**src/rtl/bcd_pkg.sv**
```systemverilog
// Shared types and helpers for the BCD conversion and counter blocks.
package bcd_pkg;

  typedef enum logic [1:0] {
    IDLE  = 2'd0,
    SHIFT = 2'd1,
    DONE  = 2'd2
  } state_t;

  localparam logic [3:0] BCD_ADJ_THRESH = 4'd5;

  // Double-dabble correction: a digit that will reach 10+ after doubling gets +3 first.
  function automatic logic [3:0] bcd_add3(input logic [3:0] digit);
    return (digit >= BCD_ADJ_THRESH) ? digit + 4'd3 : digit;
  endfunction

endpackage

```
**src/rtl/bin2bcd_seq_if.sv**
```systemverilog
// Valid/ready bundle between the binary source, the converter and the digit drivers.
interface bin2bcd_seq_if #(
  parameter int BIN_W  = 16,
  parameter int DIGITS = 5
);
  logic                  in_valid;
  logic                  in_ready;
  logic [BIN_W-1:0]      bin;
  logic                  out_valid;
  logic                  out_ready;
  logic [4*DIGITS-1:0]   bcd;
  logic                  neg;
  logic                  overflow;

  modport master (
    output in_valid, bin, out_ready,
    input  in_ready, out_valid, bcd, neg, overflow
  );

  modport slave (
    input  in_valid, bin, out_ready,
    output in_ready, out_valid, bcd, neg, overflow
  );
endinterface

```
**src/rtl/bcd_digit_adj.sv**
```systemverilog
// One combinational shift-and-add-3 digit stage.
module bcd_digit_adj
  import bcd_pkg::*;
(
  input  logic [3:0] din,
  output logic [3:0] dout
);
  assign dout = bcd_add3(din);
endmodule

```
**src/rtl/bin2bcd_seq.sv**
```systemverilog
// Iterative binary-to-BCD converter (shift-and-add-3), one bit per clock,
// optional two's complement input and sticky overflow for too few digits.
module bin2bcd_seq
  import bcd_pkg::*;
#(
  parameter int BIN_W  = 16,
  parameter int DIGITS = 5,
  parameter int SIGNED = 0
) (
  input  logic          clk,
  input  logic          rst,
  bin2bcd_seq_if.slave  bus
);
  localparam int ACC_W = 4 * DIGITS;
  localparam int CNT_W = (BIN_W > 1) ? $clog2(BIN_W) : 1;

  state_t            state_reg, state_next;
  logic [CNT_W-1:0]  cnt_reg;
  logic [BIN_W-1:0]  sr_reg;
  logic [ACC_W-1:0]  acc_reg, acc_adj, acc_next;
  logic              ovf_reg, ovf_next, neg_reg;
  logic [ACC_W-1:0]  bcd_reg;
  logic              bcd_ovf_reg, bcd_neg_reg;
  logic              in_ready_c, accept, last_iter, is_neg;
  logic [BIN_W-1:0]  mag;

  generate
    for (genvar gi = 0; gi < DIGITS; gi++) begin : g_adj
      bcd_digit_adj u_adj (
        .din  (acc_reg[4*gi +: 4]),
        .dout (acc_adj[4*gi +: 4])
      );
    end
  endgenerate

  // The most negative input maps to 2^(BIN_W-1), which still fits unsigned.
  assign is_neg    = (SIGNED != 0) && bus.bin[BIN_W-1];
  assign mag       = is_neg ? BIN_W'(-bus.bin) : bus.bin;
  assign last_iter = (cnt_reg == '0);
  assign acc_next  = {acc_adj[ACC_W-2:0], sr_reg[BIN_W-1]};
  assign ovf_next  = ovf_reg | acc_adj[ACC_W-1];
  assign accept    = bus.in_valid && in_ready_c;

  always_ff @(posedge clk or posedge rst) begin
    if (rst) state_reg <= IDLE;
    else     state_reg <= state_next;
  end

  always_comb begin
    state_next = state_reg;
    in_ready_c = 1'b0;
    case (state_reg)
      IDLE: begin
        in_ready_c = 1'b1;
        if (bus.in_valid) state_next = SHIFT;
      end
      SHIFT: begin
        if (last_iter) state_next = DONE;
      end
      DONE: begin
        in_ready_c = bus.out_ready;
        if (bus.out_ready) state_next = bus.in_valid ? SHIFT : IDLE;
      end
      default: state_next = IDLE;
    endcase
  end

  always_ff @(posedge clk or posedge rst) begin
    if (rst) begin
      cnt_reg     <= '0;
      sr_reg      <= '0;
      acc_reg     <= '0;
      ovf_reg     <= 1'b0;
      neg_reg     <= 1'b0;
      bcd_reg     <= '0;
      bcd_ovf_reg <= 1'b0;
      bcd_neg_reg <= 1'b0;
    end else if (accept) begin
      sr_reg  <= mag;
      acc_reg <= '0;
      ovf_reg <= 1'b0;
      neg_reg <= is_neg;
      cnt_reg <= CNT_W'(BIN_W - 1);
    end else if (state_reg == SHIFT) begin
      sr_reg  <= {sr_reg[BIN_W-2:0], 1'b0};
      acc_reg <= acc_next;
      ovf_reg <= ovf_next;
      if (!last_iter) cnt_reg <= cnt_reg - 1'b1;
      // Results are published only when complete so bcd never shows partial sums.
      if (last_iter) begin
        bcd_reg     <= acc_next;
        bcd_ovf_reg <= ovf_next;
        bcd_neg_reg <= neg_reg;
      end
    end
  end

  assign bus.in_ready  = in_ready_c;
  assign bus.out_valid = (state_reg == DONE);
  assign bus.bcd       = bcd_reg;
  assign bus.neg       = bcd_neg_reg;
  assign bus.overflow  = bcd_ovf_reg;

endmodule
```
**src/flat_wrapper.sv**
```systemverilog
// flat-port wrapper written by rule: the top's interface ports become plain ports
module bin2bcd_seq_flat import bcd_pkg::*;
#(
  parameter int BIN_W  = 16,
  parameter int DIGITS = 5,
  parameter int SIGNED = 0
)
  (clk, rst, bus_in_valid, bus_bin, bus_out_ready, bus_in_ready, bus_out_valid, bus_bcd, bus_neg, bus_overflow);
  bin2bcd_seq_if #(.BIN_W(BIN_W), .DIGITS(DIGITS)) bus_i ();
  input  logic clk;
  input  logic rst;
  input wire logic [$bits(bus_i.in_valid)-1:0] bus_in_valid;
  input wire logic [$bits(bus_i.bin)-1:0] bus_bin;
  input wire logic [$bits(bus_i.out_ready)-1:0] bus_out_ready;
  output wire logic [$bits(bus_i.in_ready)-1:0] bus_in_ready;
  output wire logic [$bits(bus_i.out_valid)-1:0] bus_out_valid;
  output wire logic [$bits(bus_i.bcd)-1:0] bus_bcd;
  output wire logic [$bits(bus_i.neg)-1:0] bus_neg;
  output wire logic [$bits(bus_i.overflow)-1:0] bus_overflow;
  assign bus_i.in_valid = bus_in_valid;
  assign bus_i.bin = bus_bin;
  assign bus_i.out_ready = bus_out_ready;
  assign bus_in_ready = bus_i.in_ready;
  assign bus_out_valid = bus_i.out_valid;
  assign bus_bcd = bus_i.bcd;
  assign bus_neg = bus_i.neg;
  assign bus_overflow = bus_i.overflow;
  bin2bcd_seq #(.BIN_W(BIN_W), .DIGITS(DIGITS), .SIGNED(SIGNED)) u_core (.clk(clk), .rst(rst), .bus(bus_i));
endmodule
```
**config.mk**
```make
export PLATFORM = asap7
export DESIGN_NAME = bin2bcd_seq_flat
export DESIGN_NICKNAME = d
export VERILOG_FILES = /design/src/rtl/bcd_pkg.sv /design/src/rtl/bin2bcd_seq_if.sv /design/src/rtl/bcd_digit_adj.sv /design/src/rtl/bin2bcd_seq.sv /design/src/flat_wrapper.sv
export SDC_FILE = /design/constraint.sdc
export NUM_CORES = 1
export LEC_CHECK = 0
export BUFFER_PORTS_ARGS = -buffer_cell BUFx2_ASAP7_75t_R
export CAP_MARGIN = 10
export CORE_MARGIN = 0.75
export CORE_UTILIZATION = 50
export CORNER = BC
export DETAILED_ROUTE_END_ITERATION = 16
export PLACE_DENSITY_LB_ADDON = 0.15
export SLEW_MARGIN = 20
export SYNTH_ARGS = -nofsm -noshare
export SYNTH_HDL_FRONTEND = slang
export SYNTH_SLANG_ARGS = --single-unit
export TNS_END_PERCENT = 1
```
**constraint.sdc**
```tcl
# times in ps, capacitances in fF
create_clock -name clk -period 160 [get_ports clk]
set_input_delay 16 -clock clk [delete_from_list [all_inputs] [get_ports clk]]
set_output_delay 16 -clock clk [all_outputs]
set_load 5 [all_outputs]
```
# Word level (Yosys, flattened, before mapping)

Cells that the tools add are included.

Logic and storage cells: 53
Register bits after elaboration: 64
Output and inout bits: 24

$add $sub $neg: 6
Reductions and logical operators: 7
$lt $le $gt $ge: 5
Multiplexer cells: 20
Equal/unequal tests: 6
Bitwise gates (word level): 2

Operators with widths:

| cell                | number |
|---|---|
| $mux 20             | 2 |
| $mux 16             | 2 |
| $mux 4              | 8 |
| $add 4x2->4 const B | 5 |
| $ge 4x3->1 const B  | 5 |
| $mux 2              | 3 |
| $pmux 2 s3          | 1 |
| $reduce_and 3->1    | 2 |
| $logic_not 4->1     | 1 |
| $ne 2x1->1 const B  | 2 |
| $ne 2x2->1 const B  | 2 |
| $sub 4x1->4 const B | 1 |
| $mux 1              | 3 |
| $eq 2x1->1 const B  | 1 |
| $eq 2x2->1 const B  | 1 |
| $logic_not 2->1     | 1 |
| $pmux 1 s2          | 1 |
| $reduce_and 2->1    | 1 |
| $reduce_bool 2->1   | 1 |
| $logic_and 1x1->1   | 1 |
| $not 1->1           | 1 |
| $or 1x1->1          | 1 |

# Depth between registers and ports, before layout

Gate-level depths: netlist (run 1).

Depth after elaboration: 5
Gate-level depth with buffers: 7

# Hierarchy

A second synthesis (run 1) with hierarchy kept.

Cell total of the unflattened synthesis: 397
Area total of the unflattened synthesis: 53.552 sq um

By module, submodules not included:

| module        | instances | area each (sq um) | seq. area each (sq um) | cells an instance |
|---|---|---|---|---|
| bin2bcd_seq   | 1         | 47.137            | 24.261                 | 332 |
| bcd_digit_adj | 5         | 1.283             | 0.000                  | 13 |

# Worst setup path after synthesis (run 1)

No wires, ideal clock.

Path kind: register to register
From: register u_core.state_reg[0]
To: register u_core.sr_reg[0]
Path buffers: 1
Arrival time: 153.8 ps
Setup slack: -8.6 ps
Setup time: 14.7 ps
Stages on the path, launching flop included: 6
Clock period less this slack: 168.6 ps
Cell sequence: DFFASRHQNx1 > INVx2 > NAND2x1 > BUFx2 > AND3x1 > AO21x1

Cells in the longest elaborated chain, start to end: 4

RTL lines:

| element                                       | RTL line          | text |
|---|---|---|
| start, declared                               | bin2bcd_seq.sv:17 | `state_t state_reg, state_next;` |
| start signal, assigned                        | bin2bcd_seq.sv:46 | `else state_reg <= state_next;` |
| $eq 2x2->1 or $logic_not 2->1 (tied branches) | bin2bcd_seq.sv:52 | `case (state_reg)` |
| $pmux 1 s2                                    | bin2bcd_seq.sv:52 |  |
| $logic_and 1x1->1                             | bin2bcd_seq.sv:42 | `assign accept = bus.in_valid && in_ready_c;` |
| $mux 16 or $reduce_bool 2->1 (tied branches)  | --                |  |
| end signal, assigned                          | bin2bcd_seq.sv:79 | `sr_reg <= mag;` |
| end signal, assigned                          | bin2bcd_seq.sv:85 | `sr_reg <= {sr_reg[BIN_W-2:0], 1'b0};` |
| end, declared                                 | bin2bcd_seq.sv:19 | `logic [BIN_W-1:0] sr_reg;` |

Several ways; a longest one is shown, not always the timed one.
A chain may end at the register's enable or synchronous reset.

# Worst setup path after layout (run 1)

From: register u_core.state_reg[1]
To: register u_core.acc_reg[16]

Cells in the longest elaborated chain, start to end: 4

RTL lines:

| element                                       | RTL line          | text |
|---|---|---|
| $eq 2x2->1 or $logic_not 2->1 (tied branches) | bin2bcd_seq.sv:52 |  |
| $pmux 1 s2                                    | bin2bcd_seq.sv:52 |  |
| $logic_and 1x1->1                             | bin2bcd_seq.sv:42 |  |
| $mux 20 or $reduce_bool 2->1 (tied branches)  | --                |  |
| end signal, assigned                          | bin2bcd_seq.sv:86 | `acc_reg <= acc_next;` |
| end, declared                                 | bin2bcd_seq.sv:20 | `logic [ACC_W-1:0] acc_reg, acc_adj, acc_next;` |

Several ways; a longest one is shown, not always the timed one.

==> results of run 1 <==
synthesized netlist by cell type, drive strengths merged (4+ instances only):
library cell,n
AND2,19
AND3,15
AO21,42
AO221,4
AO32,11
AOI21,10
BUF,16
DFFASRHQN,64
INV,58
NAND2,14
NOR2,6
OA21,10
OA211,4
OAI21,11
OAI22,12
OR3,4
XNOR2,5
layout make-up:
cell class,count,area [µm²],area share (%)
Multi-Input combinational cell,177,18.9,30.6
Inverter,58,2.61,4.22
Timing Repair Buffer,114,9.56,15.5
Clock inverter,5,0.452,0.731
Tap cell,70,2.04,3.30
Sequential cell,64,24.3,39.3
Tie cell,65,2.84,4.60
Clock buffer,11,1.12,1.82
kinds of logic (layout without fill, tap and decap cells):
group	after synthesis	count (layout)	synth area share, %
and+or+nand+nor	61	61	11.9
DFF	64	64	51.3
xor gates and xnor gates	6	6	2.04
buffers and inverters	74	188	8.85
other	2	65	0.185
AOI/OAI and AO/OA	110	110	25.7
through the flow:
stage | total power, mW | util [%] | setup TNS (ps) | cell area (µm²)
floorplan | 2.70 | - | -124 | 50.1
global placement | 3.03 | 62.3 | 0 | 56.9
detailed placement | 3.05 | 62.3 | 0 | 56.9
CTS | 3.52 | 67.1 | -414 | 61.3
global route | 3.65 | 67.7 | -677 | 61.8
finish | 3.53 | 67.7 | -475 | 61.8
power by group through the flow:
stage | Sequential, mW | Clock (mW) | Combinational, mW
4_1_cts | 1.19 | 0.430 | 1.90
3_5_place_dp | 1.21 | 0 | 1.84
5_1_grt | 1.21 | 0.449 | 1.99
6_report | 1.19 | 0.428 | 1.91
3_3_place_gp | 1.20 | 0 | 1.83
2_1_floorplan | 1.21 | 0 | 1.50
repair_timing:
action | 4_1_cts | 5_1_grt
gates resized for setup | 11 | 5
cloned | 0 | 0
hold buffers | 28 | 4
setup endpoints to repair | 23 | 63
hold endpoints to repair | 32 | 4
pin swaps | 25 | 5
setup buffers | 5 | 1
final timing paths:
kind,from,end,slack (ps),cells after the start
worst max-delay path,u_core.state_reg[1]$_DFFE_PP0P_,u_core.acc_reg[16]$_DFFE_PP0P_,-16,6
worst min-delay path,bus_bin[14],u_core.sr_reg[14]$_DFFE_PP0P_,3,4
worst max register to register,u_core.state_reg[1]$_DFFE_PP0P_,u_core.acc_reg[16]$_DFFE_PP0P_,-16,6
worst min register to register,u_core.ovf_reg$_DFFE_PP0P_,u_core.ovf_reg$_DFFE_PP0P_,38,1
max in group asynchronous,rst,u_core.cnt_reg[2]$_DFFE_PP0P_,97,6
min in group asynchronous,rst,u_core.bus.bcd[3]$_DFFE_PP0P_,11,5
worst min-delay path: cells and delay by family:
| kind | cells | cell delay [ps] |
|---|---|---|
| AO/OA/AOI/OAI | 2 | 25 |
| buffers and inverters | 2 | 22 |
metal layers:
layer	global-route usage (%)	share of wire, %
M5	2.79	3.0
M7	0	0
M3	19.5	51
M4	2.42	9.7
M2	21.3	37
M6	0	0
==> flow_summary.html, run 1 <==
<table>
<tr><th>Metric</th><th>Value</th></tr>
<tr><th colspan="2">Run status</th></tr>
<tr><td>Run status</td><td>complete, but fails checks</td></tr>
<tr><td>Violated checks</td><td>negative setup slack</td></tr>
<tr><th colspan="2">Logic synthesis</th></tr>
<tr><td>Mean area per synthesized cell</td><td>0.149 µm²</td></tr>
<tr><td>Post-Synthesis Cells</td><td>317</td></tr>
<tr><td>Post-synth top area cell</td><td>DFFASRHQNx1_ASAP7_75t_R</td></tr>
<tr><td>Post-synthesis sequential area ratio</td><td>51.3%</td></tr>
<tr><td>Count of state elements after synthesis</td><td>64</td></tr>
<tr><td>Ys flop type</td><td>DFFASRHQNx1_ASAP7_75t_R</td></tr>
<tr><td>Share of the synthesized area in the top cell type</td><td>51.3%</td></tr>
<tr><td>Post-synthesis cell area</td><td>approximately 47 µm²</td></tr>
<tr><td>Count of yosys warnings during synthesis</td><td>1</td></tr>
<tr><td>Leading post-synthesis cells by cell area</td><td>DFFASRHQNx1_ASAP7_75t_R (51%), AO21x1_ASAP7_75t_R (7.4%), INVx1_ASAP7_75t_R (5.3%)</td></tr>
<tr><td>Ys async rst share</td><td>100%</td></tr>
<tr><td>Number of distinct standard cells referenced by the synthesized netlist</td><td>34</td></tr>
<tr><th colspan="2">Power and ir drop</th></tr>
<tr><td>PD cells</td><td>~57000 nW/µm²</td></tr>
<tr><td>Switching power</td><td>about 1.4 mW</td></tr>
<tr><td>Sequential share of power</td><td>33.6%</td></tr>
<tr><td>Leakage component of the power</td><td>30.1 nW</td></tr>
<tr><td>Total internal power</td><td>2.10 mW</td></tr>
<tr><td>Switching fraction of total power</td><td>40.6%</td></tr>
<tr><td>Logic pwr share</td><td>a little over half</td></tr>
<tr><td>Share of total power in the clock network</td><td>12.1%</td></tr>
<tr><td>Largest vdd supply drop</td><td>around 0.015 V</td></tr>
<tr><th colspan="2">Detailed routing</th></tr>
<tr><td>Remaining number of nets flagged by the antenna check after routing</td><td>0</td></tr>
<tr><td>Routed wire length</td><td>901 µm</td></tr>
<tr><td>Via count</td><td>3555</td></tr>
<tr><td>DRC violation count after routing</td><td>0</td></tr>
<tr><td>Average wire per standard cell</td><td>1.60 µm</td></tr>
<tr><td>Length of routed wiring on M2</td><td>around 330 µm</td></tr>
<tr><td>Via/cell ratio</td><td>6.30</td></tr>
<tr><td>Router iterations before antenna repair</td><td>4</td></tr>
<tr><td>M3 WL</td><td>457 µm</td></tr>
<tr><td>M4 routed wirelength</td><td>a little under 90 µm</td></tr>
<tr><td>Iteration-0 DRC count of the detailed router</td><td>73</td></tr>
<tr><th colspan="2">Cells and area</th></tr>
<tr><td>Number of standard cells in the layout, taps in and fillers out</td><td>564</td></tr>
<tr><td>Highest-count cells in the layout ignoring fill and taps</td><td>BUFx2_ASAP7_75t_R (81), DFFASRHQNx1_ASAP7_75t_R (64), TIEHIx1_ASAP7_75t_R (64)</td></tr>
<tr><td>Most frequent standard cell in the layout excluding fill and tap cells</td><td>BUFx2_ASAP7_75t_R</td></tr>
<tr><td>Count of antenna diodes in the layout</td><td>0</td></tr>
<tr><td>Final layout net count</td><td>509</td></tr>
<tr><td>Fill count</td><td>466</td></tr>
<tr><td>Synth-to-layout area growth</td><td>30.8%</td></tr>
<tr><td>Share of cells above drive strength 1</td><td>36.4%</td></tr>
<tr><th colspan="2">Worst setup path</th></tr>
<tr><td>Cell seen most often among critical-path stages</td><td>BUFx3_ASAP7_75t_R</td></tr>
<tr><td>Peak per-stage delay on the critical path</td><td>between 40 and 50 ps</td></tr>
<tr><td>Dominant delay contributor by cell family on the critical path</td><td>buffers and inverters</td></tr>
<tr><td>Startpoint types</td><td>flop</td></tr>
<tr><td>Critical path class</td><td>flop to flop</td></tr>
<tr><td>Crit. End Element</td><td>flop</td></tr>
<tr><td>Arrival time of the worst setup path</td><td>208 ps</td></tr>
<tr><td>Cell with the biggest individual delay on the critical path</td><td>DFFASRHQNx1_ASAP7_75t_R</td></tr>
<tr><td>WP buf/inv</td><td>3</td></tr>
<tr><td>Worst-path cell chain</td><td>BUFx3 &gt; BUFx3 &gt; NAND2x1 &gt; BUFx6f &gt; AND3x1 &gt; AO21x1</td></tr>
<tr><td>Worst-path fanout max</td><td>16</td></tr>
<tr><td>Required @ worst endpoint</td><td>192 ps</td></tr>
<tr><th colspan="2">Global route</th></tr>
<tr><td>Global-route wire length before repair</td><td>1520 µm</td></tr>
<tr><td>GRT Overall Usage</td><td>9.41%</td></tr>
<tr><td>Via count of the first global-routing pass</td><td>~3300</td></tr>
<tr><td>Maximum number of pins on one net before global-route repair</td><td>29</td></tr>
<tr><td>Remaining global-route overflow</td><td>0</td></tr>
<tr><th colspan="2">Clock tree</th></tr>
<tr><td>H-tree levels</td><td>3</td></tr>
<tr><td>Clock-pin transition on the worst setup and hold timing paths</td><td>26 ps</td></tr>
<tr><td>Clk Latency, worst-skew pair</td><td>46 ps</td></tr>
<tr><td>Clock buffer depth</td><td>2</td></tr>
<tr><td>Total CTS buffers</td><td>9</td></tr>
<tr><td>Root Buffer</td><td>BUFx2_ASAP7_75t_R</td></tr>
<tr><td>CTS tree</td><td>done</td></tr>
<tr><td>Clk sink count</td><td>64</td></tr>
<tr><th colspan="2">Timing</th></tr>
<tr><td>Number of endpoints failing setup at the final stage</td><td>63</td></tr>
<tr><td>Pin slew with the least headroom to its limit</td><td>just over 50 ps</td></tr>
<tr><td>Peak Freq</td><td>roughly 5700 MHz</td></tr>
<tr><td>Relative slew slack</td><td>a little over four fifths</td></tr>
<tr><td>Fraction of the cycle the final worst path needs</td><td>110%</td></tr>
<tr><td>Clock skew after layout</td><td>approximately 4.3 ps</td></tr>
<tr><td>Setup repair after global routing missed its margin</td><td>true</td></tr>
<tr><td>Post-layout worst setup margin</td><td>-15.9 ps</td></tr>
<tr><td>Tmin final</td><td>176 ps</td></tr>
<tr><td>Hold violation count in the final report</td><td>0</td></tr>
<tr><td>Number of slew-limit violations in the final report</td><td>0</td></tr>
<tr><td>Final hold slack</td><td>roughly 2.8 ps</td></tr>
<tr><th colspan="2">Placement</th></tr>
<tr><td>DP HPWL</td><td>637 µm</td></tr>
<tr><td>Port buffer count</td><td>42</td></tr>
<tr><td>Worst-case setup slack after placement</td><td>between 0.01 and 0.015 ps</td></tr>
<tr><td>Number of placed instances, taps included</td><td>510</td></tr>
<tr><td>Placer congestion estimate</td><td>0.548</td></tr>
<tr><th colspan="2">Worst hold path</th></tr>
<tr><td>Worst hold path class</td><td>input pin to flop</td></tr>
<tr><th colspan="2">Floorplanning</th></tr>
<tr><td>Full die area</td><td>126 µm²</td></tr>
<tr><td>Initial cell density of the core</td><td>51.7%</td></tr>
<tr><td>Die width</td><td>11.2 µm</td></tr>
<tr><td>Placeable core region</td><td>91.3 µm²</td></tr>
<tr><td>Top-level port count</td><td>44</td></tr>
<tr><td>Vertical extent of the die</td><td>11.2 µm</td></tr>
<tr><td>Row cnt</td><td>35</td></tr>
<tr><th colspan="2">Flow run</th></tr>
<tr><td>Count of max-cap constraint violations</td><td>0</td></tr>
</table>
(Power assumes the default switching activity.)
==> inputs of run 2 (changes only) <==
--- a/config.mk
+++ b/config.mk
@@ -15,5 +15,7 @@
 export SLEW_MARGIN = 20
 export SYNTH_ARGS = -nofsm -noshare
 export SYNTH_HDL_FRONTEND = slang
+export SYNTH_HIERARCHICAL = 1
+export SYNTH_MINIMUM_KEEP_SIZE = 0
 export SYNTH_SLANG_ARGS = --single-unit
 export TNS_END_PERCENT = 1
==> run 2 against run 1 <==
The flow still finishes with violations (negative setup slack). Total power increased by 24%. Via count increased by 16%. Cell area increased by 12%. Cell count increased by 16%. Core utilization decreased by 2.2 points. Worst setup slack got worse by 7.8 ps. Fmax decreased by 4.2%. Combinational power increased by 40%. Hold slack improved by 0.60 ps. Largest power group unchanged.
==> flow_summary.html, run 2 <==
<table>
<tr><th>Metric</th><th>Value</th></tr>
<tr><th colspan="2">Worst hold path</th></tr>
<tr><td>Worst Hold Endpoint</td><td>u_core/sr_reg[12]$_DFFE_PP0P_</td></tr>
<tr><td>Worst hold path class</td><td>input pin to flop</td></tr>
<tr><td>Worst Min Path Start</td><td>bus_bin[12]</td></tr>
<tr><td>WHS Path Cells</td><td>4 (unchanged)</td></tr>
<tr><th colspan="2">Global route</th></tr>
<tr><td>Global-route wire length before repair</td><td>1730 µm (+14%)</td></tr>
<tr><td>GRT Overall Usage</td><td>9.69% (+0.28 points)</td></tr>
<tr><td>Remaining global-route overflow</td><td>0 (unchanged)</td></tr>
<tr><td>Via count of the first global-routing pass</td><td>3832 (+15%)</td></tr>
<tr><td>Maximum number of pins on one net before global-route repair</td><td>29 (unchanged)</td></tr>
<tr><th colspan="2">Power and ir drop</th></tr>
<tr><td>Power after layout</td><td>4.39 mW (+24%)</td></tr>
<tr><td>Switching fraction of total power</td><td>39.3% (-1.3 points)</td></tr>
<tr><td>Leakage component of the power</td><td>35.3 nW (+17%)</td></tr>
<tr><td>Switching power</td><td>1.72 mW (+20%)</td></tr>
<tr><td>Total internal power</td><td>2.67 mW (+27%)</td></tr>
<tr><td>Logic pwr share</td><td>60.9% (+6.7 points)</td></tr>
<tr><td>Largest vdd supply drop</td><td>0.0215 V (+40%)</td></tr>
<tr><td>Share of total power in the clock network</td><td>10.6% (-1.5 points)</td></tr>
<tr><td>PD cells</td><td>63300 nW/µm² (+11%)</td></tr>
<tr><td>Sequential share of power</td><td>28.5% (-5.1 points)</td></tr>
<tr><th colspan="2">Logic synthesis</th></tr>
<tr><td>Leading cell type by number of instances after synthesis</td><td>INVx1_ASAP7_75t_R</td></tr>
<tr><td>Most frequent cells after synthesis</td><td>INVx1_ASAP7_75t_R (90), DFFASRHQNx1_ASAP7_75t_R (64), OA211x2_ASAP7_75t_R (31)</td></tr>
<tr><td>Share of the synthesized area in the top cell type</td><td>45.3% (-6.0 points)</td></tr>
<tr><td>Number of distinct standard cells referenced by the synthesized netlist</td><td>30 (-12%)</td></tr>
<tr><td>Post-synth top area cell</td><td>DFFASRHQNx1_ASAP7_75t_R</td></tr>
<tr><td>Post-synthesis sequential area ratio</td><td>45.3% (-6.0 points)</td></tr>
<tr><td>Ys async rst share</td><td>100% (unchanged)</td></tr>
<tr><td>Mean area per synthesized cell</td><td>0.135 µm² (-9.5%)</td></tr>
<tr><td>Count of yosys warnings during synthesis</td><td>38 (+37)</td></tr>
<tr><td>Count of state elements after synthesis</td><td>64 (unchanged)</td></tr>
<tr><td>Leading post-synthesis cells by cell area</td><td>DFFASRHQNx1_ASAP7_75t_R (45%), INVx1_ASAP7_75t_R (7.4%), OA211x2_ASAP7_75t_R (6.8%)</td></tr>
<tr><td>Post-synthesis cell area</td><td>53.6 µm² (+13%)</td></tr>
<tr><td>Post-Synthesis Cells</td><td>397 (+25%)</td></tr>
<tr><td>Ys flop type</td><td>DFFASRHQNx1_ASAP7_75t_R</td></tr>
<tr><th colspan="2">Detailed routing</th></tr>
<tr><td>Routed wire length</td><td>1050 µm (+16%)</td></tr>
<tr><td>Via/cell ratio</td><td>6.32 (+0.33%)</td></tr>
<tr><td>DRC violation count after routing</td><td>0 (unchanged)</td></tr>
<tr><td>Router iterations before antenna repair</td><td>3 (-1)</td></tr>
<tr><td>Iteration-0 DRC count of the detailed router</td><td>88 (+21%)</td></tr>
<tr><td>Via count</td><td>4136 (+16%)</td></tr>
<tr><td>Average wire per standard cell</td><td>1.60 µm (+0.31%)</td></tr>
<tr><td>Remaining number of nets flagged by the antenna check after routing</td><td>0 (unchanged)</td></tr>
<tr><th colspan="2">Clock tree</th></tr>
<tr><td>Clk Latency, worst-skew pair</td><td>47 ps (about the same)</td></tr>
<tr><td>Clock buffer depth</td><td>2 (unchanged)</td></tr>
<tr><td>Clock-pin transition on the worst setup and hold timing paths</td><td>25 ps (about the same)</td></tr>
<tr><td>Total CTS buffers</td><td>9 (unchanged)</td></tr>
<tr><td>H-tree levels</td><td>3 (unchanged)</td></tr>
<tr><td>CTS tree</td><td>done</td></tr>
<tr><td>Clk sink count</td><td>64 (unchanged)</td></tr>
<tr><td>Root Buffer</td><td>BUFx2_ASAP7_75t_R</td></tr>
<tr><th colspan="2">Flow run</th></tr>
<tr><td>Count of max-cap constraint violations</td><td>0 (unchanged)</td></tr>
<tr><th colspan="2">Timing</th></tr>
<tr><td>Number of slew-limit violations in the final report</td><td>0 (unchanged)</td></tr>
<tr><td>Hold violation count in the final report</td><td>0 (unchanged)</td></tr>
<tr><td>Post-layout worst setup margin</td><td>-23.7 ps (-7.79 ps)</td></tr>
<tr><td>Aggregate negative setup slack</td><td>-604 ps (-129 ps)</td></tr>
<tr><td>Peak Freq</td><td>5440 MHz (-4.2%)</td></tr>
<tr><td>Setup repair after global routing missed its margin</td><td>true</td></tr>
<tr><td>Relative slew slack</td><td>74.5% (-9.7 points)</td></tr>
<tr><td>Clock skew after layout</td><td>4.11 ps (-0.189 ps)</td></tr>
<tr><td>Pin slew with the least headroom to its limit</td><td>81.5 ps (+31.1 ps)</td></tr>
<tr><td>Number of endpoints failing setup at the final stage</td><td>57 (-9.5%)</td></tr>
<tr><td>Tmin final</td><td>184 ps (+7.79 ps)</td></tr>
<tr><td>Fraction of the cycle the final worst path needs</td><td>115% (+4.9 points)</td></tr>
<tr><th colspan="2">Worst setup path</th></tr>
<tr><td>Cell seen most often among critical-path stages</td><td>BUFx3_ASAP7_75t_R</td></tr>
<tr><td>Worst-path cell chain</td><td>BUFx6f &gt; BUFx3 &gt; OA211x2 &gt; BUFx3 &gt; AO32x1 &gt; AO21x2</td></tr>
<tr><td>Cell with the biggest individual delay on the critical path</td><td>DFFASRHQNx1_ASAP7_75t_R</td></tr>
<tr><td>Worst reg2reg path startpoint</td><td>u_core/state_reg[1]$_DFFE_PP0P_</td></tr>
<tr><td>Worst R2R Path Depth</td><td>6 (unchanged)</td></tr>
<tr><td>WP buf/inv</td><td>3 (unchanged)</td></tr>
<tr><td>Worst-path fanout max</td><td>7 (-9)</td></tr>
<tr><td>Peak per-stage delay on the critical path</td><td>55 ps (+6 ps)</td></tr>
<tr><td>R2r setup slk</td><td>-24 ps (-8 ps)</td></tr>
<tr><td>Arrival time of the worst setup path</td><td>228 ps (+19 ps)</td></tr>
<tr><td>Startpoint types</td><td>flop</td></tr>
<tr><td>Crit. End Element</td><td>flop</td></tr>
<tr><td>Dominant delay contributor by cell family on the critical path</td><td>compound AO/OA/AOI/OAI gates</td></tr>
<tr><td>R2r endpoint</td><td>u_core/sr_reg[9]$_DFFE_PP0P_</td></tr>
<tr><td>Critical path class</td><td>flop to flop</td></tr>
<tr><td>Critical Path Source</td><td>u_core/state_reg[1]$_DFFE_PP0P_</td></tr>
<tr><td>Required @ worst endpoint</td><td>204 ps (+12 ps)</td></tr>
<tr><th colspan="2">Placement</th></tr>
<tr><td>Number of placed instances, taps included</td><td>599 (+17%)</td></tr>
<tr><td>Placer congestion estimate</td><td>0.553 (+0.88%)</td></tr>
<tr><td>Port buffer count</td><td>42 (unchanged)</td></tr>
<tr><td>DP HPWL</td><td>751 µm (+18%)</td></tr>
<tr><th colspan="2">Floorplanning</th></tr>
<tr><td>Die width</td><td>11.8 µm (+5.6%)</td></tr>
<tr><td>Vertical extent of the die</td><td>11.8 µm (+5.6%)</td></tr>
<tr><td>Full die area</td><td>140 µm² (+11%)</td></tr>
<tr><td>Row cnt</td><td>38 (+8.6%)</td></tr>
<tr><td>Top-level port count</td><td>44 (unchanged)</td></tr>
<tr><td>Placeable core region</td><td>106 µm² (+16%)</td></tr>
<tr><td>Initial cell density of the core</td><td>50.6% (-1.1 points)</td></tr>
<tr><th colspan="2">Cells and area</th></tr>
<tr><td>Number of standard cells in the layout, taps in and fillers out</td><td>654 (+16%)</td></tr>
<tr><td>Highest-count cells in the layout ignoring fill and taps</td><td>INVx1_ASAP7_75t_R (83), BUFx2_ASAP7_75t_R (81), DFFASRHQNx1_ASAP7_75t_R (64), TIEHIx1_ASAP7_75t_R (64), BUFx3_ASAP7_75t_R (41)</td></tr>
<tr><td>Share of cells above drive strength 1</td><td>39.4% (+3.0 points)</td></tr>
<tr><td>Fill count</td><td>566 (+21%)</td></tr>
<tr><td>Most frequent standard cell in the layout excluding fill and tap cells</td><td>INVx1_ASAP7_75t_R</td></tr>
<tr><td>Synth-to-layout area growth</td><td>29.4%</td></tr>
<tr><td>Final layout net count</td><td>593 (+17%)</td></tr>
<tr><td>Count of antenna diodes in the layout</td><td>0 (unchanged)</td></tr>
<tr><th colspan="2">Run status</th></tr>
<tr><td>Run status</td><td>complete, but fails checks</td></tr>
<tr><td>Violated checks</td><td>negative setup slack</td></tr>
</table>
==> run 2: cell types whose count changed after synthesis, sizes merged, moves of 12 or more <==
cell and delta:
AOI21 +18, AND4 +20, AND3 -13, AO21 -13, OA211 +27, INV +38
OR3 +25, OAI22 -12
==> run 2: kinds of logic after synthesis <==
group	count (synthesis)	share of synthesized area (%)
simple gates	85	14.9
compound gates	118	25.9
buf+inv	123	12.3
other cells	2	0.163
flops	64	45.3
xor+xnor	5	1.50
==> run 2: tightest hold or removal path: cells and delay by family <==
| family | cells | cell delay, ps |
|---|---|---|
| AOI/OAI and AO/OA | 2 | 26 |
| buffers and inverters | 2 | 22 |
==> run 2: worst max path at each step <==
stage                                                 to  slack [ps]  cells after the start
after floorplan           u_core/acc_reg[11]$_DFFE_PP0P_           2                      6
after global placement    u_core/acc_reg[14]$_DFFE_PP0P_           3                      6
after detailed placement    u_core/sr_reg[9]$_DFFE_PP0P_        -0.7                      4
after CTS                                   bus_in_ready         -22                      4
after global routing                        bus_in_ready         -30                      4
final                       u_core/sr_reg[9]$_DFFE_PP0P_         -24                      6
==> run 2: metrics by stage <==
| step | setup WS, ps | hold slack, ps | utilization, % | cell area [µm²] |
|---|---|---|---|---|
| after global placement | 2.99 | 30.8 | 60.6 | 64.1 |
| after global routing | -29.7 | -0.328 | 65.5 | 69.3 |
| after detailed placement | -0.670 | 31.0 | 60.6 | 64.1 |
| after floorplan | 2.16 | 18.9 | - | 56.3 |
| final | -23.7 | 3.35 | 65.5 | 69.3 |
| after CTS | -21.9 | 0.848 | 65.0 | 68.8 |
==> run 2: layer usage <==
| layer | routed length (µm) | share of wire, % | GRT usage [%] | vias up |
|---|---|---|---|---|
| M1 | - | - | - | 1621 |
| M2 | 375 | 36 | 21.7 | 2258 |
| M3 | 552 | 53 | 20.6 | 226 |
| M4 | 99 | 9.4 | 2.85 | 31 |
| M5 | 21 | 2.0 | 2.14 | 0 |
| M6 | 0 | 0 | 0 | 0 |
| M7 | 0 | 0 | 0 | - |
==> run 2: area by class of cell <==
| cell class | count | area [µm²] | area share (%) |
|---|---|---|---|
| multi-input combinational | 208 | 22.7 | 32.7 |
| clock inverter | 3 | 0.233 | 0.337 |
| clock buffer | 13 | 1.53 | 2.21 |
| timing repair buffer | 129 | 11.1 | 16.1 |
| sequential | 64 | 24.3 | 35.0 |
| tie | 65 | 2.84 | 4.10 |
| inverter | 96 | 4.39 | 6.33 |
| tap | 76 | 2.22 | 3.20 |
==> run 2: power by group through the flow <==
stage	Clock [mW]	Sequential (mW)	Combinational (mW)
4_1_cts	0.467	1.25	2.66
3_3_place_gp	0	1.27	2.57
6_report	0.465	1.25	2.67
2_1_floorplan	0	1.25	2.11
5_1_grt	0.487	1.27	2.79
3_5_place_dp	0	1.27	2.59
==> run 2: repair_timing <==
item                       4_1_cts  5_1_grt
setup buffers                    6        1
hold buffers                    28        4
setup endpoints to repair       22       65
pin swaps                       15        6
hold endpoints to repair        38        4
resized for setup               13        5
==> inputs of run 3 (changes only) <==
--- a/config.mk
+++ b/config.mk
@@ -5,6 +5,7 @@
 export SDC_FILE = /design/constraint.sdc
 export NUM_CORES = 1
 export LEC_CHECK = 0
+export ABC_AREA = 1
 export BUFFER_PORTS_ARGS = -buffer_cell BUFx2_ASAP7_75t_R
 export CAP_MARGIN = 10
 export CORE_MARGIN = 0.75
==> run 3 against run 2 <==
Clock skew shrank 0.20 ps. Synthesized cell count increased by 1.3%. Core utilization increased by 3.1 points. Via count fell by 8.0%. Cell count up 4.0%. Worst setup slack improved by 14 ps. Synthesized area increased by 2.4%. The flow still finishes with violations (negative setup slack). Die area increased by 2.1%. First-iteration DRC count is 50% lower. Sequential share of layout area is 1.9 points lower. Clock power up 7.7%.
==> flow_summary.html, run 3 <==
<table>
<tr><th>Metric</th><th>Value</th></tr>
<tr><th colspan="2">Floorplanning</th></tr>
<tr><td>Vertical extent of the die</td><td>12.0 µm (+1.0%)</td></tr>
<tr><td>Initial cell density of the core</td><td>51.3% (+0.69 points)</td></tr>
<tr><td>Die width</td><td>12.0 µm (+1.0%)</td></tr>
<tr><td>Placeable core region</td><td>107 µm² (+1.0%)</td></tr>
<tr><td>Full die area</td><td>143 µm² (+2.1%)</td></tr>
<tr><td>Top-level port count</td><td>44 (unchanged)</td></tr>
<tr><td>Row cnt</td><td>38 (unchanged)</td></tr>
<tr><th colspan="2">Detailed routing</th></tr>
<tr><td>Remaining number of nets flagged by the antenna check after routing</td><td>0 (unchanged)</td></tr>
<tr><td>DRC violation count after routing</td><td>0 (unchanged)</td></tr>
<tr><td>M3 WL</td><td>503 µm (-8.9%)</td></tr>
<tr><td>Average wire per standard cell</td><td>1.37 µm (-14%)</td></tr>
<tr><td>Routed wire length</td><td>932 µm (-11%)</td></tr>
<tr><td>M4 routed wirelength</td><td>47 µm (-53%)</td></tr>
<tr><td>Router iterations before antenna repair</td><td>2 (-1)</td></tr>
<tr><td>Iteration-0 DRC count of the detailed router</td><td>44 (-50%)</td></tr>
<tr><td>Via count</td><td>3806 (-8.0%)</td></tr>
<tr><td>Top layer in use</td><td>M5</td></tr>
<tr><td>Length of routed wiring on M2</td><td>354 µm (-5.6%)</td></tr>
<tr><td>Via/cell ratio</td><td>5.60 (-11%)</td></tr>
<tr><th colspan="2">Clock tree</th></tr>
<tr><td>Root Buffer</td><td>BUFx2_ASAP7_75t_R</td></tr>
<tr><td>Total CTS buffers</td><td>9 (unchanged)</td></tr>
<tr><td>Clock buffer depth</td><td>2 (unchanged)</td></tr>
<tr><td>CTS tree</td><td>done</td></tr>
<tr><td>Clk sink count</td><td>64 (unchanged)</td></tr>
<tr><td>Clk Latency, worst-skew pair</td><td>46 ps (about the same)</td></tr>
<tr><td>Clock-pin transition on the worst setup and hold timing paths</td><td>24 ps (about the same)</td></tr>
<tr><td>H-tree levels</td><td>3 (unchanged)</td></tr>
<tr><th colspan="2">Logic synthesis</th></tr>
<tr><td>Ys flop type</td><td>DFFASRHQNx1_ASAP7_75t_R</td></tr>
<tr><td>Leading post-synthesis cells by cell area</td><td>DFFASRHQNx1_ASAP7_75t_R (44%), OAI21x1_ASAP7_75t_R (9.4%), NOR2x1_ASAP7_75t_R (8.0%)</td></tr>
<tr><td>Ys async rst share</td><td>100% (unchanged)</td></tr>
<tr><td>Post-Synthesis Cells</td><td>402 (+1.3%)</td></tr>
<tr><td>Mean area per synthesized cell</td><td>0.136 µm² (+1.1%)</td></tr>
<tr><td>Post-synth top area cell</td><td>DFFASRHQNx1_ASAP7_75t_R</td></tr>
<tr><td>Share of the synthesized area in the top cell type</td><td>44.2% (-1.1 points)</td></tr>
<tr><td>Count of state elements after synthesis</td><td>64 (unchanged)</td></tr>
<tr><td>Post-synthesis sequential area ratio</td><td>44.2% (-1.1 points)</td></tr>
<tr><td>Number of distinct standard cells referenced by the synthesized netlist</td><td>26 (-13%)</td></tr>
<tr><td>Post-synthesis cell area</td><td>54.9 µm² (+2.4%)</td></tr>
<tr><td>Leading cell type by number of instances after synthesis</td><td>INVx1_ASAP7_75t_R</td></tr>
<tr><td>Count of yosys warnings during synthesis</td><td>38 (unchanged)</td></tr>
<tr><td>Most frequent cells after synthesis</td><td>INVx1_ASAP7_75t_R (88), DFFASRHQNx1_ASAP7_75t_R (64), NOR2x1_ASAP7_75t_R (50)</td></tr>
<tr><th colspan="2">Worst setup path</th></tr>
<tr><td>Crit. End Element</td><td>flop</td></tr>
<tr><td>Worst-path cell chain</td><td>BUFx3 &gt; INVx3 &gt; NOR2x2 &gt; NAND2x2 &gt; BUFx6f &gt; BUFx6f &gt; BUFx3 &gt; OAI21x1</td></tr>
<tr><td>Peak per-stage delay on the critical path</td><td>53 ps (-2 ps)</td></tr>
<tr><td>Worst-path fanout max</td><td>6 (-1)</td></tr>
<tr><td>Critical path class</td><td>flop to flop</td></tr>
<tr><td>Arrival time of the worst setup path</td><td>201 ps (-27 ps)</td></tr>
<tr><td>Required @ worst endpoint</td><td>192 ps (-13 ps)</td></tr>
<tr><td>Worst R2R Path Depth</td><td>8 (+2)</td></tr>
<tr><td>Total stage count of the critical path</td><td>8 (+2)</td></tr>
<tr><td>Startpoint types</td><td>flop</td></tr>
<tr><td>WP buf/inv</td><td>5 (+2)</td></tr>
<tr><td>Dominant delay contributor by cell family on the critical path</td><td>buffers and inverters</td></tr>
<tr><td>Cell with the biggest individual delay on the critical path</td><td>DFFASRHQNx1_ASAP7_75t_R</td></tr>
<tr><th colspan="2">Worst hold path</th></tr>
<tr><td>WHS Path Cells</td><td>5 (+1)</td></tr>
<tr><td>Worst hold path class</td><td>input pin to flop</td></tr>
<tr><th colspan="2">Timing</th></tr>
<tr><td>Number of endpoints failing setup at the final stage</td><td>54 (-5.3%)</td></tr>
<tr><td>Peak Freq</td><td>5910 MHz (+8.5%)</td></tr>
<tr><td>Hold violation count in the final report</td><td>0 (unchanged)</td></tr>
<tr><td>Clock skew after layout</td><td>3.90 ps (-0.203 ps)</td></tr>
<tr><td>Number of slew-limit violations in the final report</td><td>0 (unchanged)</td></tr>
<tr><td>Fraction of the cycle the final worst path needs</td><td>106% (-9.0 points)</td></tr>
<tr><td>Relative slew slack</td><td>78.8% (+4.2 points)</td></tr>
<tr><td>Pin slew with the least headroom to its limit</td><td>68.0 ps (-13.6 ps)</td></tr>
<tr><td>Tmin final</td><td>169 ps (-14.4 ps)</td></tr>
<tr><td>Post-layout worst setup margin</td><td>-9.32 ps (+14.4 ps)</td></tr>
<tr><td>Setup repair after global routing missed its margin</td><td>true</td></tr>
<tr><td>Aggregate negative setup slack</td><td>-260 ps (+344 ps)</td></tr>
<tr><th colspan="2">Global route</th></tr>
<tr><td>Remaining global-route overflow</td><td>0 (unchanged)</td></tr>
<tr><td>Maximum number of pins on one net before global-route repair</td><td>50 (+72%)</td></tr>
<tr><td>Via count of the first global-routing pass</td><td>3624 (-5.4%)</td></tr>
<tr><td>GRT Overall Usage</td><td>8.18% (-1.5 points)</td></tr>
<tr><td>Global-route wire length before repair</td><td>1580 µm (-8.8%)</td></tr>
<tr><th colspan="2">Placement</th></tr>
<tr><td>Placed cell area</td><td>64.1 µm² (about the same)</td></tr>
<tr><td>DP HPWL</td><td>643 µm (-14%)</td></tr>
<tr><td>Number of placed instances, taps included</td><td>596 (-0.50%)</td></tr>
<tr><td>Placer congestion estimate</td><td>0.538 (-2.7%)</td></tr>
<tr><td>Port buffer count</td><td>42 (unchanged)</td></tr>
<tr><th colspan="2">Cells and area</th></tr>
<tr><td>Final cell area excluding filler cells</td><td>73.4 µm² (+5.8%)</td></tr>
<tr><td>Synth-to-layout area growth</td><td>33.7%</td></tr>
<tr><td>Fill count</td><td>573 (+1.2%)</td></tr>
<tr><td>Highest-count cells in the layout ignoring fill and taps</td><td>BUFx2_ASAP7_75t_R (89), INVx1_ASAP7_75t_R (86), DFFASRHQNx1_ASAP7_75t_R (64), TIEHIx1_ASAP7_75t_R (64)</td></tr>
<tr><td>Most frequent standard cell in the layout excluding fill and tap cells</td><td>BUFx2_ASAP7_75t_R</td></tr>
<tr><td>Count of antenna diodes in the layout</td><td>0 (unchanged)</td></tr>
<tr><td>Final layout net count</td><td>619 (+4.4%)</td></tr>
<tr><td>Share of cells above drive strength 1</td><td>33.9% (-5.5 points)</td></tr>
<tr><td>Number of standard cells in the layout, taps in and fillers out</td><td>680 (+4.0%)</td></tr>
<tr><th colspan="2">Power and ir drop</th></tr>
<tr><td>Largest vdd supply drop</td><td>0.0227 V (+5.6%)</td></tr>
<tr><td>PD cells</td><td>61000 nW/µm² (-3.7%)</td></tr>
<tr><td>Leakage component of the power</td><td>38.9 nW (+10%)</td></tr>
<tr><td>Power after layout</td><td>4.47 mW (+1.9%)</td></tr>
<tr><th colspan="2">Run status</th></tr>
<tr><td>Violated checks</td><td>negative setup slack</td></tr>
<tr><td>Run status</td><td>complete, but fails checks</td></tr>
<tr><th colspan="2">Flow run</th></tr>
<tr><td>Count of max-cap constraint violations</td><td>0 (unchanged)</td></tr>
</table>
run 3: cell types whose count changed in the layout (fill, tap and decap cells not counted), moves of 16 or more:
cell | previous run | this run
OAI21x1_ASAP7_75t_R | 5 | 44
OA211x2_ASAP7_75t_R | 31 | 0
NAND2x1_ASAP7_75t_R | 2 | 22
OR3x1_ASAP7_75t_R | 29 | 0
NOR2x2_ASAP7_75t_R | 0 | 16
AND4x1_ASAP7_75t_R | 21 | 0
NOR2x1_ASAP7_75t_R | 16 | 44
run 3: area by class of cell:
type	instances	area, µm²	area share, %
Tie cell	65	2.84	3.88
Tap cell	76	2.22	3.02
Timing Repair Buffer	142	12.7	17.4
Inverter	91	4.10	5.59
Clock buffer	16	1.91	2.60
Sequential cell	64	24.3	33.1
Multi-Input combinational cell	226	25.3	34.5
run 3: report_power, final:
group	total [mW]	internal, mW	switching (mW)
clock	0.501	0.286	0.215
combinational	2.83	1.16	1.67
sequential	1.15	1.00	0.143
run 3: final timing paths:
path                                                      start                              end  slack, ps
worst max-delay path            u_core/state_reg[1]$_DFFE_PP0P_  u_core/bus.overflow$_DFFE_PP0P_         -9
worst min-delay path                                bus_bin[11]    u_core/sr_reg[11]$_DFFE_PP0P_          4
worst max register to register  u_core/state_reg[1]$_DFFE_PP0P_  u_core/bus.overflow$_DFFE_PP0P_         -9
worst min register to register    u_core/cnt_reg[3]$_DFFE_PP0P_    u_core/cnt_reg[3]$_DFFE_PP0P_         40
max in group asynchronous                                   rst  u_core/state_reg[1]$_DFFE_PP0P_        124
min in group asynchronous                                   rst    u_core/bus.bcd[2]$_DFFE_PP0P_          7
run 3: kinds of logic after synthesis:
| kind of cell | Yosys count | synth area share, % |
|---|---|---|
| buffers and inverters | 110 | 11.2 |
| flip-flops | 64 | 44.2 |
| AO/OA/AOI/OAI | 112 | 23.7 |
| XOR/XNOR | 7 | 2.18 |
| AND/OR/NAND/NOR | 107 | 18.5 |
| other | 2 | 0.159 |
run 3: per-stage QoR:
stage / hold slack, ps / utilization [%] / worst slack [ps]
CTS: 2.07 / 65.0 / -9.02
floorplan: 16.0 / - / -2.71
global route: 0.531 / 68.6 / -14.8
finish: 3.60 / 68.6 / -9.32
detailed placement: 30.5 / 60.0 / 0.576
global placement: 30.1 / 60.0 / 3.93
run 3: metal layers:
| layer | track usage [%] | vias to the layer above |
|---|---|---|
| M5 | 2.55 | 0 |
| M3 | 16.6 | 125 |
| M1 | - | 1546 |
| M2 | 18.4 | 2100 |
| M4 | 2.51 | 35 |
| M6 | 0 | 0 |
| M7 | 0 | - |
run 3: what timing repair did:
action | CTS | global route
endpoints found under the hold margin | 81 | 1
setup endpoints to repair | 36 | 62
resized for setup | 12 | 30
gates cloned | 0 | 3
hold buffers | 37 | 1
pin swaps | 2 | 9
setup buffers | 4 | 23
run 3: worst min-delay path, cell delays in order:
cell	delay (ps)
BUFx2_ASAP7_75t_R	10
BUFx2_ASAP7_75t_R	12
BUFx2_ASAP7_75t_R	13
AOI21x1_ASAP7_75t_R	8
OAI21x1_ASAP7_75t_R	5
